File: src/rtl/peripheral_gpio_apb4_arbiter.sv
// rtl/peripheral_gpio_apb4_arbiter.sv - round-robin APB4 master arbiter in front of the GPIO slave
module peripheral_gpio_apb4_arbiter #(
    parameter int NUM_REQ    = 3,
    parameter int PADDR_SIZE = 8,
    parameter int PDATA_SIZE = 32,
    parameter int TIMEOUT    = 15
) (
    input  logic                           PCLK,
    input  logic                           PRESET,
    input  logic [NUM_REQ-1:0]             req_valid,
    input  logic [NUM_REQ-1:0]             req_write,
    input  logic [NUM_REQ*PADDR_SIZE-1:0]  req_addr,
    input  logic [NUM_REQ*PDATA_SIZE-1:0]  req_wdata,
    input  logic [NUM_REQ*PDATA_SIZE/8-1:0] req_strb,
    output logic [NUM_REQ-1:0]             req_ready,
    output logic [NUM_REQ-1:0]             rsp_valid,
    output logic [PDATA_SIZE-1:0]          rsp_rdata,
    output logic                           rsp_err,
    output logic                           PSEL,
    output logic                           PENABLE,
    output logic                           PWRITE,
    output logic [PADDR_SIZE-1:0]          PADDR,
    output logic [PDATA_SIZE-1:0]          PWDATA,
    output logic [PDATA_SIZE/8-1:0]        PSTRB,
    input  logic [PDATA_SIZE-1:0]          PRDATA,
    input  logic                           PREADY,
    input  logic                           PSLVERR
);
    localparam int STRB_W = PDATA_SIZE / 8;
    localparam int IDX_W  = (NUM_REQ > 1) ? $clog2(NUM_REQ) : 1;
    localparam int CW     = IDX_W + 1;

    typedef enum logic [1:0] {S_IDLE, S_SETUP, S_ACCESS, S_RESP} state_t;

    state_t                  state_q, state_d;
    logic [IDX_W-1:0]        ptr_q, ptr_d, idx_q, idx_d, win;
    logic [CW-1:0]           sum;
    logic                    found;
    logic [7:0]              cnt_q, cnt_d;
    logic                    psel_q, psel_d, pen_q, pen_d, pwrite_q, pwrite_d;
    logic [PADDR_SIZE-1:0]   paddr_q, paddr_d;
    logic [PDATA_SIZE-1:0]   pwdata_q, pwdata_d, rdata_q, rdata_d;
    logic [STRB_W-1:0]       pstrb_q, pstrb_d;
    logic                    err_q, err_d;

    // Round-robin search: first valid requester at or after the pointer, wrapping.
    always_comb begin
        found = 1'b0;
        win   = '0;
        sum   = '0;
        for (int k = 0; k < NUM_REQ; k++) begin
            sum = {1'b0, ptr_q} + CW'(k);
            if (sum >= CW'(NUM_REQ)) sum = sum - CW'(NUM_REQ);
            if (!found && req_valid[sum[IDX_W-1:0]]) begin
                found = 1'b1;
                win   = sum[IDX_W-1:0];
            end
        end
    end

    always_comb begin
        state_d   = state_q;
        ptr_d     = ptr_q;
        idx_d     = idx_q;
        cnt_d     = cnt_q;
        psel_d    = psel_q;
        pen_d     = pen_q;
        pwrite_d  = pwrite_q;
        paddr_d   = paddr_q;
        pwdata_d  = pwdata_q;
        pstrb_d   = pstrb_q;
        rdata_d   = rdata_q;
        err_d     = err_q;
        req_ready = '0;
        rsp_valid = '0;
        case (state_q)
            S_IDLE: begin
                if (found && !PRESET) begin
                    req_ready[win] = 1'b1;
                    idx_d    = win;
                    cnt_d    = '0;
                    psel_d   = 1'b1;
                    pen_d    = 1'b0;
                    pwrite_d = req_write[win];
                    paddr_d  = req_addr[win*PADDR_SIZE +: PADDR_SIZE];
                    pwdata_d = req_wdata[win*PDATA_SIZE +: PDATA_SIZE];
                    pstrb_d  = req_write[win] ? req_strb[win*STRB_W +: STRB_W] : '0;
                    state_d  = S_SETUP;
                end
            end
            S_SETUP: begin
                pen_d   = 1'b1;
                state_d = S_ACCESS;
            end
            S_ACCESS: begin
                cnt_d = cnt_q + 8'd1;
                // PREADY takes priority over a timeout expiring in the same cycle.
                if (PREADY || (cnt_q + 8'd1 == 8'(TIMEOUT))) begin
                    rdata_d  = (PREADY && !pwrite_q) ? PRDATA : '0;
                    err_d    = PREADY ? PSLVERR : 1'b1;
                    cnt_d    = '0;
                    psel_d   = 1'b0;
                    pen_d    = 1'b0;
                    pwrite_d = 1'b0;
                    paddr_d  = '0;
                    pwdata_d = '0;
                    pstrb_d  = '0;
                    state_d  = S_RESP;
                end
            end
            S_RESP: begin
                rsp_valid[idx_q] = 1'b1;
                ptr_d   = (idx_q == IDX_W'(NUM_REQ - 1)) ? '0 : idx_q + 1'b1;
                rdata_d = '0;
                err_d   = 1'b0;
                state_d = S_IDLE;
            end
            default: state_d = S_IDLE;
        endcase
    end

    always_ff @(posedge PCLK) begin
        if (PRESET) begin
            state_q  <= S_IDLE;
            ptr_q    <= '0;
            idx_q    <= '0;
            cnt_q    <= '0;
            psel_q   <= 1'b0;
            pen_q    <= 1'b0;
            pwrite_q <= 1'b0;
            paddr_q  <= '0;
            pwdata_q <= '0;
            pstrb_q  <= '0;
            rdata_q  <= '0;
            err_q    <= 1'b0;
        end else begin
            state_q  <= state_d;
            ptr_q    <= ptr_d;
            idx_q    <= idx_d;
            cnt_q    <= cnt_d;
            psel_q   <= psel_d;
            pen_q    <= pen_d;
            pwrite_q <= pwrite_d;
            paddr_q  <= paddr_d;
            pwdata_q <= pwdata_d;
            pstrb_q  <= pstrb_d;
            rdata_q  <= rdata_d;
            err_q    <= err_d;
        end
    end

    assign PSEL      = psel_q;
    assign PENABLE   = pen_q;
    assign PWRITE    = pwrite_q;
    assign PADDR     = paddr_q;
    assign PWDATA    = pwdata_q;
    assign PSTRB     = pstrb_q;
    assign rsp_rdata = rdata_q;
    assign rsp_err   = err_q;
endmodule
File: config.mk
export PLATFORM = asap7
export DESIGN_NAME = peripheral_gpio_apb4_arbiter
export DESIGN_NICKNAME = d
export VERILOG_FILES = /design/src/rtl/peripheral_gpio_apb4_arbiter.sv
export SDC_FILE = /design/constraint.sdc
export NUM_CORES = 1
export LEC_CHECK = 0
export BUFFER_PORTS_ARGS = -buffer_cell BUFx2_ASAP7_75t_R
export CORE_ASPECT_RATIO = 0.6
export CORE_MARGIN = 1.2
export CORE_UTILIZATION = 40
export CORNER = TC
export CTS_BUF_LIST = BUFx4_ASAP7_75t_R
export DETAILED_ROUTE_END_ITERATION = 12
export GPL_TIMING_DRIVEN = 0
export PLACE_DENSITY = 0.75
export SYNTH_ARGS = -nofsm -noshare
export SYNTH_HDL_FRONTEND = slang
export SYNTH_SLANG_ARGS = --single-unit
File: constraint.sdc
# times in ps, capacitances in fF
create_clock -name PCLK -period 466 [get_ports PCLK]
set_input_delay 46.6 -clock PCLK [delete_from_list [all_inputs] [get_ports PCLK]]
set_output_delay 46.6 -clock PCLK [all_outputs]
set_load 3 [all_outputs]
File: asap7_excerpts/config.mk
# Some lines of asap7/config.mk
# The design's config.mk overrides what is set with ?=.
export DONT_USE_CELLS          = *x1p*_ASAP7* *xp*_ASAP7*
export DONT_USE_CELLS          += SDF* ICG*
export MIN_ROUTING_LAYER       ?= M2
export MIN_CLK_ROUTING_LAYER   ?= M4
export MAX_ROUTING_LAYER       ?= M7
File: asap7_excerpts/tech.lef
# Some lines of asap7/lef/asap7_tech_1x_201209.lef
LAYER M2
  TYPE ROUTING ;
  DIRECTION HORIZONTAL ;
  WIDTH 0.018 ;
  PITCH 0.045 0.036 ;
END M2
LAYER M3
  TYPE ROUTING ;
  DIRECTION VERTICAL ;
  PITCH 0.036 ;
  WIDTH 0.018 ;
END M3
LAYER M4
  TYPE ROUTING ;
  DIRECTION HORIZONTAL ;
  PITCH 0.048 ;
  WIDTH 0.024 ;
END M4
LAYER M5
  TYPE ROUTING ;
  DIRECTION VERTICAL ;
  PITCH 0.048 ;
  WIDTH 0.024 ;
END M5
LAYER M6
  TYPE ROUTING ;
  DIRECTION HORIZONTAL ;
  PITCH 0.064 ;
  WIDTH 0.032 ;
END M6
LAYER M7
  TYPE ROUTING ;
  DIRECTION VERTICAL ;
  PITCH 0.064 ;
  WIDTH 0.032 ;
  TYPE ROUTING ;
  DIRECTION VERTICAL ;
END M7
# Some lines of asap7/lef/asap7sc7p5t_28_R_1x_220121a.lef
SITE asap7sc7p5t
  CLASS CORE ;
  SIZE 0.054 BY 0.270 ;
END asap7sc7p5t
File: asap7_excerpts/setRC.tcl
# Some lines of asap7/setRC.tcl
# Resistance in kohm and capacitance in fF, per um of wire. Final timing uses extracted values instead.
set_layer_rc -layer M2 -resistance 4.62311E-02 -capacitance 1.84542E-01
set_layer_rc -layer M3 -resistance 3.63251E-02 -capacitance 1.53955E-01
set_layer_rc -layer M4 -resistance 2.03083E-02 -capacitance 1.89434E-01
set_layer_rc -layer M5 -resistance 1.93005E-02 -capacitance 1.71593E-01
set_layer_rc -layer M6 -resistance 1.18619E-02 -capacitance 1.76146E-01
set_layer_rc -layer M7 -resistance 1.25311E-02 -capacitance 1.47030E-01
set_wire_rc -signal -resistance 3.23151E-02 -capacitance 1.73323E-01
set_wire_rc -clock -resistance 5.13971E-02 -capacitance 1.44549E-01
File: asap7_excerpts/cells.lib
/* Excerpt of the cell library that the flow read, with its values unchanged. It holds, for a
   selection of cell families, the type with the most total area after synthesis of run 1. Some
   cells of the worst setup path after layout of run 1 are included. Delay tables are given for some
   arcs of that path. All files have the units and conditions of the first. Other cells, attributes
   and tables are omitted. */
/* asap7/lib/NLDM/asap7sc7p5t_AO_RVT_TT_nldm_211120.lib.gz */
library (asap7sc7p5t_AO_RVT_TT_nldm_211120) {
  delay_model : table_lookup;
  capacitive_load_unit (1,ff);
  leakage_power_unit : "1pW";
  time_unit : "1ps";
  voltage_unit : "1V";
  input_threshold_pct_fall : 50;
  input_threshold_pct_rise : 50;
  nom_temperature : 25;
  nom_voltage : 0.7;
  output_threshold_pct_fall : 50;
  output_threshold_pct_rise : 50;
  slew_lower_threshold_pct_fall : 10;
  slew_lower_threshold_pct_rise : 10;
  slew_upper_threshold_pct_fall : 90;
  slew_upper_threshold_pct_rise : 90;
  operating_conditions (PVT_0P7V_25C) {
    process : 1;
    temperature : 25;
    voltage : 0.7;
  }
  cell (AOI211x1_ASAP7_75t_R) {
    area : 0.17496;
    leakage_power () {
      value : 89.8689;
    }
    pin (Y) {
      direction : output;
      function : "(!A1 * !B * !C) + (!A2 * !B * !C)";
    }
    pin (A1) {
      direction : input;
      capacitance : 0.821352;
      rise_capacitance : 0.813361;
      fall_capacitance : 0.821352;
    }
    pin (A2) {
      direction : input;
      capacitance : 0.905058;
      rise_capacitance : 0.889274;
      fall_capacitance : 0.905058;
    }
    pin (B) {
      direction : input;
      capacitance : 0.880672;
      rise_capacitance : 0.866963;
      fall_capacitance : 0.880672;
    }
    pin (C) {
      direction : input;
      capacitance : 0.96419;
      rise_capacitance : 0.96419;
      fall_capacitance : 0.96351;
    }
  }
}
/* asap7/lib/NLDM/asap7sc7p5t_INVBUF_RVT_TT_nldm_220122.lib.gz */
library (asap7sc7p5t_INVBUF_RVT_TT_nldm_211120) {
  lu_table_template (delay_template_7x7_x1) {
    variable_1 : input_net_transition;
    variable_2 : total_output_net_capacitance;
  }
  cell (BUFx3_ASAP7_75t_R) {
    area : 0.08748;
    pin (Y) {
      direction : output;
      function : "A";
      timing () {
        related_pin : "A";
        timing_sense : positive_unate;
        timing_type : combinational;
        cell_fall (delay_template_7x7_x1) {
          index_1 ("5, 10, 20, 40, 80, 160, 320");
          index_2 ("1.44, 2.88, 5.76, 11.52, 23.04, 46.08, 92.16");
          values ( \
            "16.6395, 18.8667, 22.6254, 29.2754, 41.9648, 67.0208, 116.975", \
            "18.3329, 20.5664, 24.3236, 30.9962, 43.6936, 68.7655, 118.733", \
            "22.0225, 24.2364, 27.9728, 34.4761, 47.1618, 72.2073, 122.171", \
            "28.2286, 30.5576, 34.4179, 41.1153, 53.6814, 78.6843, 128.637", \
            "36.802, 39.3076, 43.3931, 50.3196, 63.009, 88.0221, 137.98", \
            "48.5232, 51.374, 55.7983, 62.9923, 75.8811, 100.929, 150.946", \
            "64.3952, 67.6884, 72.6856, 80.5673, 93.6845, 118.575, 168.232" \
          );
        }
      }
    }
    pin (A) {
      direction : input;
      capacitance : 0.62959;
      rise_capacitance : 0.62959;
      fall_capacitance : 0.629566;
    }
  }
  cell (INVx1_ASAP7_75t_R) {
    area : 0.04374;
    pin (Y) {
      direction : output;
      function : "!A";
      timing () {
        related_pin : "A";
        timing_sense : negative_unate;
        timing_type : combinational;
        cell_fall (delay_template_7x7_x1) {
          index_1 ("5, 10, 20, 40, 80, 160, 320");
          index_2 ("0.72, 1.44, 2.88, 5.76, 11.52, 23.04, 46.08");
          values ( \
            "6.00518, 8.39622, 13.0781, 22.4237, 41.1426, 78.379, 153.031", \
            "7.71302, 10.1596, 14.8368, 24.1492, 42.761, 80.0613, 154.617", \
            "10.1061, 13.3743, 18.4017, 27.697, 46.399, 83.5346, 158.105", \
            "13.269, 17.8226, 24.5832, 35.049, 53.655, 90.7296, 165.181", \
            "17.3575, 23.7179, 33.1966, 47.1425, 68.0362, 105.158, 179.514", \
            "22.5185, 31.2389, 44.3655, 63.7283, 92.1292, 134.491, 208.906", \
            "28.6074, 40.4989, 58.5851, 85.3283, 124.678, 182.428, 267.697" \
          );
        }
      }
    }
    pin (A) {
      direction : input;
      capacitance : 0.619928;
      rise_capacitance : 0.619928;
      fall_capacitance : 0.619647;
    }
  }
}
/* asap7/lib/NLDM/asap7sc7p5t_OA_RVT_TT_nldm_211120.lib.gz */
library (asap7sc7p5t_OA_RVT_TT_nldm_211120) {
  cell (OAI22x1_ASAP7_75t_R) {
    area : 0.1458;
    leakage_power () {
      value : 175.944;
    }
    pin (Y) {
      direction : output;
      function : "(!A1 * !A2) + (!B1 * !B2)";
    }
    pin (A1) {
      direction : input;
      capacitance : 1.07027;
      rise_capacitance : 1.05422;
      fall_capacitance : 1.07027;
    }
    pin (A2) {
      direction : input;
      capacitance : 1.2082;
      rise_capacitance : 1.2082;
      fall_capacitance : 1.20629;
    }
    pin (B1) {
      direction : input;
      capacitance : 0.978748;
      rise_capacitance : 0.977069;
      fall_capacitance : 0.978748;
    }
    pin (B2) {
      direction : input;
      capacitance : 1.12179;
      rise_capacitance : 1.12179;
      fall_capacitance : 1.1063;
    }
  }
}
/* asap7/lib/NLDM/asap7sc7p5t_SEQ_RVT_TT_nldm_220123.lib */
library (asap7sc7p5t_SEQ_RVT_TT_nldm_220123) {
  cell (DFFHQNx1_ASAP7_75t_R) {
    area : 0.2916;
    leakage_power () {
      value : 229.737;
    }
    pin (QN) {
      direction : output;
      function : "IQN";
    }
    pin (CLK) {
      direction : input;
      capacitance : 0.474736;
      rise_capacitance : 0.474467;
      fall_capacitance : 0.474736;
    }
    pin (D) {
      direction : input;
      capacitance : 0.558822;
      rise_capacitance : 0.558822;
      fall_capacitance : 0.555706;
    }
    ff (IQN,IQNN) {
      clocked_on : "CLK";
      next_state : "!D";
    }
  }
}
* Use of the excerpt's cells after synthesis of run 1 *
cells by type
  cell type         count  total area (µm²)
  DFFHQNx1          94     27.410
  AOI211x1          41     7.173
  OAI22x1           40     5.832
  INVx1             96     4.199
  BUFx3             5      0.437
  other types (28)  296    32.353
  total             572    77.405

* Worst setup path after layout of run 1, arc by arc *
With extracted wires. A load is pins plus wire; the timer also models wire resistance, so a delay can differ from the table's value at that load.

launch
  kind = register to output
  launch clock arrival = 68.4 ps

arc by arc
  cell type  pins     transitions  wire delay to the input (ps)  input transition (ps)  load (fF)  cell delay (ps)  output arrival (ps)
  DFFHQNx1   CLK->QN  rise->rise   0.0                           32.8                   5.54       80.0             148.5
  INVx1      A->Y     rise->fall   0.6                           60.9                   1.26       19.5             168.6
  OR3x1      B->Y     fall->fall   0.1                           22.0                   0.66       31.1             199.8
  BUFx3      A->Y     fall->fall   0.0                           11.4                   6.09       24.7             224.5
  AO21x1     A1->Y    fall->fall   0.5                           19.3                   0.55       23.5             248.5
  BUFx2      A->Y     fall->fall   0.0                           9.5                    5.89       28.3             276.8
  BUFx2      A->Y     fall->fall   0.7                           25.1                   10.88      41.5             319.0
  AND3x1     C->Y     fall->fall   1.6                           44.2                   0.61       26.3             347.0
  BUFx2      A->Y     fall->fall   0.0                           8.5                    3.29       23.3             370.3

end of the path
  arrival time = 370.6 ps
  required time = 419.4 ps
  slack = 48.8 ps

==> results.cfg, run 1 <==
[yosys]
synth_area_um2 = 77.4
yosys_warnings = 1
ys_types = 33
synth_seq_area_share_pct = 35.4
ys.flop_type = DFFHQNx1
synthArstFlopShare_pct = 0
synth_fp_nets = 746
avgSynthCellArea_um2 = 0.135
netlist_instances = 572
synth-seq-cells = 94

[timing]
slew-limit-headroom_pct = 65.6
hold_viol_final = 0
period_needed_ps = 417
worst_pin_slew_ps = 110
skew_ps = 7.99
period_share_pct = 89.5
setup_ws_ps = 48.8
clock.fmax_mhz = 2400
rsz0062_at_grt = false
setup_viol = 0
setup_tns_ps = 0
drv_slew = 0

[critical_path]
crit_arrival_ps = 371
reg2reg_slack_ps = 137
crit_path_start_kind = flip-flop
worstSetupPathType = flip-flop to output port
slowest_delay_ps = 80
path_buf_inv = 5
cp_cell_sequence = INVx1 -> OR3x1 -> BUFx3 -> AO21x1 -> BUFx2 -> BUFx2 -> AND3x1 -> BUFx2
critPathRequiredTime_ps = 419
cp_max_fo = 10
cp_top_family = buffers and inverters
critPathMostFrequentCell = BUFx2
endpoint_kind = output port
cp_slowest_cell = DFFHQNx1

[detailed_routing]
vias = 6906
ant_nets = 0
totalWireLength_um = 2230
first_iter_violations = 126
post_drt_wl_per_cell_um = 2.22
drc_errors = 0
viasPerCell = 6.89
drtPass1Iterations = 4

[pwr]
p_leak_uw = 0.0931
ir_drop_mv = 1.95
powerDensity_nw_per_um2 = 6270

[clock_network]
cts_hold_buf = 73
clk_latency_ps = 71
post-cts-setup-buffers = 0
root_buffer = BUFx4
cts_tree = done
numCtsBuffers = 9
cts.htree.levels = 3
path_clk_slew_ps = 33
numClockSinks = 94
clockBufferDepth = 2
cts.repair.resized = 0

[placement]
hpwl_um = 1730
finalWeightedCongestion = 0.575
port_buffers = 258
dp.cells = 908
dp_worst_setup_slack_ps = 129

[global_routing]
use_m2_pct = 24.1
grt_busiest_layer = M2
groute.usage.overall_pct = 9.89
use_m4_pct = 5.10
grt_pass1_wl_um = 3400
grt_pass1_vias = 6516
grt_max_degree = 21
use_m3_pct = 15.5
grt-ovfl-total = 0

[floorplanning]
die_h_um = 13.2
fp-row-count = 39
chipWidth_um = 20.4
initial_core_util_pct = 41.1
dieArea_um2 = 268
ios = 260
coreArea_um2 = 188

[layout]
fin_cells = 1003
drive_gt1_share_pct = 56.8
fin_nets = 1094
area_delta_synth_final_pct = 38.1
antenna_cells = 0

[hold_path]
worstHoldPathType = input port to flip-flop

[run]
drv_cap = 0

[run_status]
outcome = complete, no violations
[cell usage after synthesis (all sizes together), types with 7 or more instances]
| cell | n | area, µm² |
|---|---|---|
| AO22 | 38 | 5.00 |
| AOI211 | 41 | 7.17 |
| BUF | 52 | 4.45 |
| AND3 | 10 | 0.875 |
| OA211 | 45 | 5.25 |
| NOR2 | 7 | 0.612 |
| OA21 | 12 | 1.22 |
| DFFHQN | 94 | 27.4 |
| AO21 | 8 | 0.700 |
| AND2 | 45 | 3.99 |
| OAI21 | 43 | 5.02 |
| INV | 97 | 4.32 |
| OAI22 | 40 | 5.83 |
[state kept, by name (all words and copies together), names as in the netlist]
register and count:
PSEL 1, PWRITE 1, idx_q 2, PENABLE 1, rsp_err 1, PSTRB 4
rsp_rdata 32, PWDATA 32, state_q 2, ptr_q 2, cnt_q 8, PADDR 8
[layout by cell type (no fill, tap or decap)]
master        count
OAI21x1          43
NOR2x1            7
BUFx3             5
XNOR2x2           3
CKINVDCx9p33      1
OR4x1             1
BUFx4             9
OAI22x1          40
AOI211x1         41
AO21x1            8
AO32x1            4
CKINVDCx8         3
NAND2x1           4
AOI221x1          1
BUFx4f           10
INVx5             1
AND4x1            4
AO22x2            1
AO211x2           5
OA22x2            1
BUFx6f            2
AND2x2           44
OR2x2             2
INVx6             3
AND2x4            1
OA31x2            4
AO22x1           37
XOR2x2            1
AND3x1           10
OR5x1             1
OR3x1             5
OA21x2           12
AOI21x1           4
BUFx2           372
DFFHQNx1         94
INVx1            96
OA211x2          45
[power breakdown]
group / switching (µW) / internal, µW
Combinational: 118 / 108
Clock: 105 / 49.0
Sequential: 15.7 / 274
[area by class of cell]
type / count / area (µm²)
repair buffers: 337 / 24.6
well taps: 78 / 2.27
fillers: 1012 / 81.3
multi-input cells: 329 / 41.2
clock inverters: 7 / 1.71
plain buffers: 52 / 4.45
flip-flops and latches: 94 / 27.4
inverters: 97 / 4.32
clock buffers: 9 / 0.919
[metal layers]
layer	part of all wire [%]	wire, µm
M2	41	904
M6	0	0
M7	0	0
M5	7.6	169
M4	13	299
M3	39	859
[worst reg2reg max path, delay by kind of cell (launching register included)]
family / cells / stage delay, ps
AO/OA/AOI/OAI: 3 / 94
buffers and inverters: 4 / 112
AND/OR/NAND/NOR: 1 / 31
flip-flops: 1 / 80
[cells by family (layout without fill, tap and decap cells)]
kind of cell	Yosys count	after routing	share of synthesized area [%]
xor gates and xnor gates	4	4	0.829
and+or+nand+nor	79	79	9.14
AOI/OAI and AO/OA	246	246	43.3
buffers and inverters	149	502	11.3
DFF	94	94	35.4
[worst paths after layout]
| path | startpoint | endpoint | depth (start not counted) |
|---|---|---|---|
| min | req_wdata[8] | PWDATA[8]$_SDFFE_PP0P_ | 3 |
| max | ptr_q[1]$_SDFFE_PP0P_ | req_ready[0] | 8 |
| max reg2reg | ptr_q[1]$_SDFFE_PP0P_ | PWDATA[28]$_SDFFE_PP0P_ | 8 |
| min reg2reg | PWDATA[8]$_SDFFE_PP0P_ | PWDATA[8]$_SDFFE_PP0P_ | 1 |
[stage by stage]
stage               instance area [µm²]  hold slack, ps  power [µW]  util [%]
floorplan                          77.4            50.5         439         -
global placement                   98.5            51.6         507      52.3
detailed placement                 98.5            52.0         507      52.3
CTS                                 106          0.0656         673      56.5
global route                        107           0.282         692      56.8
finish                              107            3.73         670      56.8
(Power assumes the default switching activity.)
==> run 2: changes to the inputs <==
--- a/config.mk
+++ b/config.mk
@@ -7,3 +7,3 @@
 export LEC_CHECK = 0
-export BUFFER_PORTS_ARGS = -buffer_cell BUFx2_ASAP7_75t_R
+export BUFFER_PORTS_ARGS = -buffer_cell BUFx4_ASAP7_75t_R
 export CORE_ASPECT_RATIO = 0.6
@@ -16,2 +16,3 @@
 export PLACE_DENSITY = 0.75
+export REMOVE_ABC_BUFFERS = 1
 export SYNTH_ARGS = -nofsm -noshare
==> constraint.sdc (replaced) <==
# times in ps, capacitances in fF
create_clock -name PCLK -period 466 [get_ports PCLK]
set_input_delay 93.2 -clock PCLK [delete_from_list [all_inputs] [get_ports PCLK]]
set_output_delay 93.2 -clock PCLK [all_outputs]
set_load 3 [all_outputs]
==> results.cfg, run 2 (synthesis results as in run 1) <==
[timing]
setup_viol = 0
worst_pin_slew_ps = 186
period_needed_ps = 452
slew-limit-headroom_pct = 41.8
period_share_pct = 96.9
hold_ws_ps = 45.6
clock.fmax_mhz = 2210
rsz0062_at_grt = false
skew_ps = 6.12
drv_slew = 0
hold_viol_final = 0

[layout]
mostFrequentLayoutCells = 269 x BUFx4, 95 x INVx1, 93 x DFFHQNx1
antenna_cells = 0
area_delta_synth_final_pct = 38.7
fin_nets = 988
stdcell_area_um2 = 107
mostFrequentLayoutCell = BUFx4
fin_cells = 897
fin_util_pct = 57.0
drive_gt1_share_pct = 51.8

[pwr]
power_switching_uw = 222
powerDensity_nw_per_um2 = 6230
ir_drop_mv = 1.93
clock_power_share_pct = 21.0
switching_share_pct = 33.2
sequentialPowerShare_pct = 43.6
pwr-share-comb_pct = 35.4
internal_power_uw = 446
p_leak_uw = 0.104

[detailed_routing]
totalWireLength_um = 2250
viasPerCell = 7.31
drtPass1Iterations = 4
first_iter_violations = 101
post_drt_wl_per_cell_um = 2.51
ant_nets = 0
drc_errors = 0
vias = 6560

[floorplanning]
ios = 260
coreArea_um2 = 188
initial_core_util_pct = 41.1
fp-row-count = 39
dieArea_um2 = 268
die_h_um = 13.2
chipWidth_um = 20.4

[placement]
finalWeightedCongestion = 0.595
dp.cells = 870
hpwl_um = 1750
port_buffers = 259
placed_area_um2 = 105

[critical_path]
cp_max_fo = 41
worstSetupPathType = input port to output port
crit_path_start_kind = input port
critPathRequiredTime_ps = 373
crit_arrival_ps = 358
endpoint_kind = output port

[clock_network]
clockBufferDepth = 2
clk_latency_ps = 68
path_clk_slew_ps = 32
numCtsBuffers = 9
root_buffer = BUFx4
numClockSinks = 94
cts_tree = done
cts.htree.levels = 3

[global_routing]
grt-ovfl-total = 0
groute.usage.overall_pct = 9.98
grt_pass1_wl_um = 3430
grt_pass1_vias = 6326
grt_max_degree = 47

[run]
drv_cap = 0

[hold_path]
worstHoldPathType = input port to flip-flop

[run_status]
outcome = complete, no violations
[run 2: changes by cell type in the layout (fill, tap and decap cells not counted), sizes merged]
cell,before,now
BUF,398,293
INV,100,103
CKINVDC,4,0
[run 2: final timing paths]
kind,start,endpoint,slack [ps],cells after the start
max reg2reg,state_q[0]$_SDFFE_PP0P_,PWDATA[21]$_SDFFE_PP0P_,100,7
max,PRESET,req_ready[0],14,8
min,PRESET,cnt_q[7]$_SDFFE_PP0P_,46,2
min reg2reg,PWDATA[0]$_SDFFE_PP0P_,PWDATA[0]$_SDFFE_PP0P_,51,1
[run 2: routing by layer]
metal  vias to the layer above  track usage, %  wire length (µm)
M7                           -               0                 0
M6                           0               0                 0
M5                           2            3.44               118
M4                         133            8.74               429
M3                         549            15.8               881
M2                        3364            21.9               820
M1                        2512               -                 -
[run 2: layout make-up]
type	count	area, µm²
well taps	78	2.27
clock buffers	10	1.02
fillers	932	80.9
flip-flops and latches	94	27.4
multi-input cells	329	41.3
repair buffers	283	30.3
inverters	97	4.39
clock inverters	6	0.656
[run 2: critical path, cell delays in order]
cell,delay (ps)
BUFx4,31
INVx4,32
AND2x2,31
AND3x1,36
BUFx10,32
BUFx10,28
AND3x1,28
BUFx4,27
[run 2: through the flow]
stage	power, µW	setup TNS, ps	setup WS [ps]
after floorplan	438	-4684	-162
after global placement	538	-11284	-307
after detailed placement	538	-389	-70.7
after CTS	671	-5.50	-5.50
after global routing	689	0	6.78
final	669	0	14.4
[run 2: power groups by stage]
stage | Combinational (µW) | Clock (µW) | Sequential, µW
after floorplan | 138 | 0 | 300
after global placement | 236 | 0 | 302
after detailed placement | 235 | 0 | 302
after CTS | 236 | 142 | 292
after global routing | 247 | 149 | 293
final | 237 | 140 | 292
[run 2: repair_timing]
action	CTS	global route
setup buffers	1	10
resized for setup	4	1
hold buffers	0	0
pin swaps	2	0
cloned	0	0
endpoints found under the setup margin	3	1
==> run 3: changes to the inputs <==
- CORE_MARGIN: 1.2 -> default
==> results.cfg, run 3 (synthesis results as in run 1) <==
[clock_network]
numCtsBuffers = 9
path_clk_slew_ps = 35
cts_tree = done
numClockSinks = 94
clk_latency_ps = 69
clockBufferDepth = 2
root_buffer = BUFx4
cts.htree.levels = 3

[timing]
skew_ps = 6.40
worst_pin_slew_ps = 188
setup_viol = 0
period_share_pct = 96.8
drv_slew = 0
hold_viol_final = 0
rsz0062_at_grt = false
period_needed_ps = 451
clock.fmax_mhz = 2220
slew-limit-headroom_pct = 41.3

[critical_path]
crit_arrival_ps = 358
slowest_delay_ps = 39
critPathRequiredTime_ps = 373
cp_cell_sequence = BUFx4 -> INVx8 -> AND2x2 -> AND3x4 -> BUFx6f -> BUFx6f -> BUFx6f -> AND3x1 -> BUFx4
crit_path_start_kind = input port
critical_path.endpoint = req_ready[0]
cp_slowest_cell = AND3x4
path_buf_inv = 6
reg2reg_slack_ps = 100
critPathMostFrequentCell = BUFx6f
r2r_end = PWDATA[14]$_SDFFE_PP0P_
crit_path_start = PRESET
endpoint_kind = output port
ff2ff_path_depth = 7
cp_num_cells = 9
worstSetupPathType = input port to output port
cp_top_family = buffers and inverters
cp_max_fo = 21
r2r-start = state_q[0]$_SDFFE_PP0P_

[pwr]
powerDensity_nw_per_um2 = 6280
power_uw = 675
p_leak_uw = 0.103
ir_drop_mv = 2.02

[detailed_routing]
drtPass1Iterations = 4
viasPerCell = 7.34
post_drt_wl_per_cell_um = 2.44
ant_nets = 0
drc_errors = 0
first_iter_violations = 117
m4_wirelength_um = 345
vias = 6557
totalWireLength_um = 2180
wl_m2_um = 731
m3WireLength_um = 904

[layout]
fin_nets = 984
mostFrequentLayoutCell = BUFx4
mostFrequentLayoutCells = 268 x BUFx4, 95 x INVx1, 92 x DFFHQNx1
drive_gt1_share_pct = 51.8
multi_input_area_um2 = 41.4
regArea_um2 = 27.4
stdcell_area_um2 = 107
area_delta_synth_final_pct = 38.8
antenna_cells = 0
num-fill-cells = 911

[placement]
placed_area_um2 = 104
port_buffers = 259
finalWeightedCongestion = 0.560
hpwl_um = 1690

[floorplanning]
fp-row-count = 39
dieArea_um2 = 255
ios = 260
die_h_um = 12.8
initial_core_util_pct = 41.0
coreArea_um2 = 189
chipWidth_um = 20.0

[hold_path]
worstHoldPathType = input port to flip-flop

[global_routing]
grt-ovfl-total = 0
grt_max_degree = 47
grt_pass1_vias = 6485
groute.usage.overall_pct = 10.2
grt_pass1_wl_um = 3320

[run]
drv_cap = 0

[run_status]
outcome = complete, no violations
-- run 3: cell types whose count changed in the layout (fill, tap and decap cells not counted), moves of 2 or more --
cell	change
BUFx3	-4
INVx4	-3
BUFx12f	-2
CKINVDCx8	+2
INVx6	+2
-- run 3: tightest hold or removal path: cells and delay by family --
kind	cells	cell delay, ps
AO/OA/AOI/OAI	2	21
buffers and inverters	1	22
-- run 3: worst min path at each step --
stage / start / endpoint / slack (ps) / depth (start not counted)
after CTS: PRESET / cnt_q[7]$_SDFFE_PP0P_ / 41 / 2
final: req_wdata[76] / PWDATA[12]$_SDFFE_PP0P_ / 47 / 3
after floorplan: PADDR[0]$_SDFFE_PP0P_ / PADDR[0]$_SDFFE_PP0P_ / 51 / 1
after global placement: PWDATA[16]$_SDFFE_PP0P_ / PWDATA[16]$_SDFFE_PP0P_ / 52 / 1
after detailed placement: PWDATA[1]$_SDFFE_PP0P_ / PWDATA[1]$_SDFFE_PP0P_ / 52 / 1
after global routing: req_wdata[74] / PWDATA[10]$_SDFFE_PP0P_ / 42 / 3
-- run 3: routing by layer --
layer	vias up	GRT usage (%)	share of wire (%)
M7	-	0	0
M6	2	0.357	0.32
M5	8	5.35	8.6
M4	186	7.46	16
M3	499	17.2	42
M2	3358	20.4	34
M1	2504	-	-
-- run 3: stage by stage --
| stage | worst slack (ps) | instances | util, % | setup TNS [ps] | hold WS, ps |
|---|---|---|---|---|---|
| after floorplan | -162 | 520 | - | -4684 | 50.7 |
| after global placement | -306 | 857 | 53.9 | -11422 | 51.9 |
| after detailed placement | -130 | 869 | 55.3 | -1395 | 51.9 |
| after CTS | -6.28 | 886 | 56.6 | -6.28 | 41.3 |
| after global routing | 8.08 | 893 | 56.9 | 0 | 42.3 |
| final | 15.0 | 893 | 56.9 | 0 | 47.5 |
-- run 3: report_power, final --
part	internal, µW	leakage [µW]	switching [µW]
sequential	275	0.0211	17.3
clock	47.5	0.00226	100
combinational	123	0.0799	112
total	445	0.103	229
-- run 3: final cells by class --
type / count / area share [%]
Inverter: 97 / 4.14
Timing Repair inverter: 1 / 0.0814
Multi-Input combinational cell: 329 / 38.5
Timing Repair Buffer: 278 / 27.6
Clock inverter: 7 / 1.14
Clock buffer: 9 / 0.855
Tap cell: 78 / 2.12
Sequential cell: 94 / 25.5
-- run 3: what timing repair did --
| action | in CTS | in global routing |
|---|---|---|
| pin swaps | 2 | 0 |
| setup buffers | 1 | 6 |
| gates cloned | 0 | 1 |
| endpoints found under the setup margin | 3 | 1 |
| resized for setup | 8 | 4 |
| hold buffers | 0 | 0 |
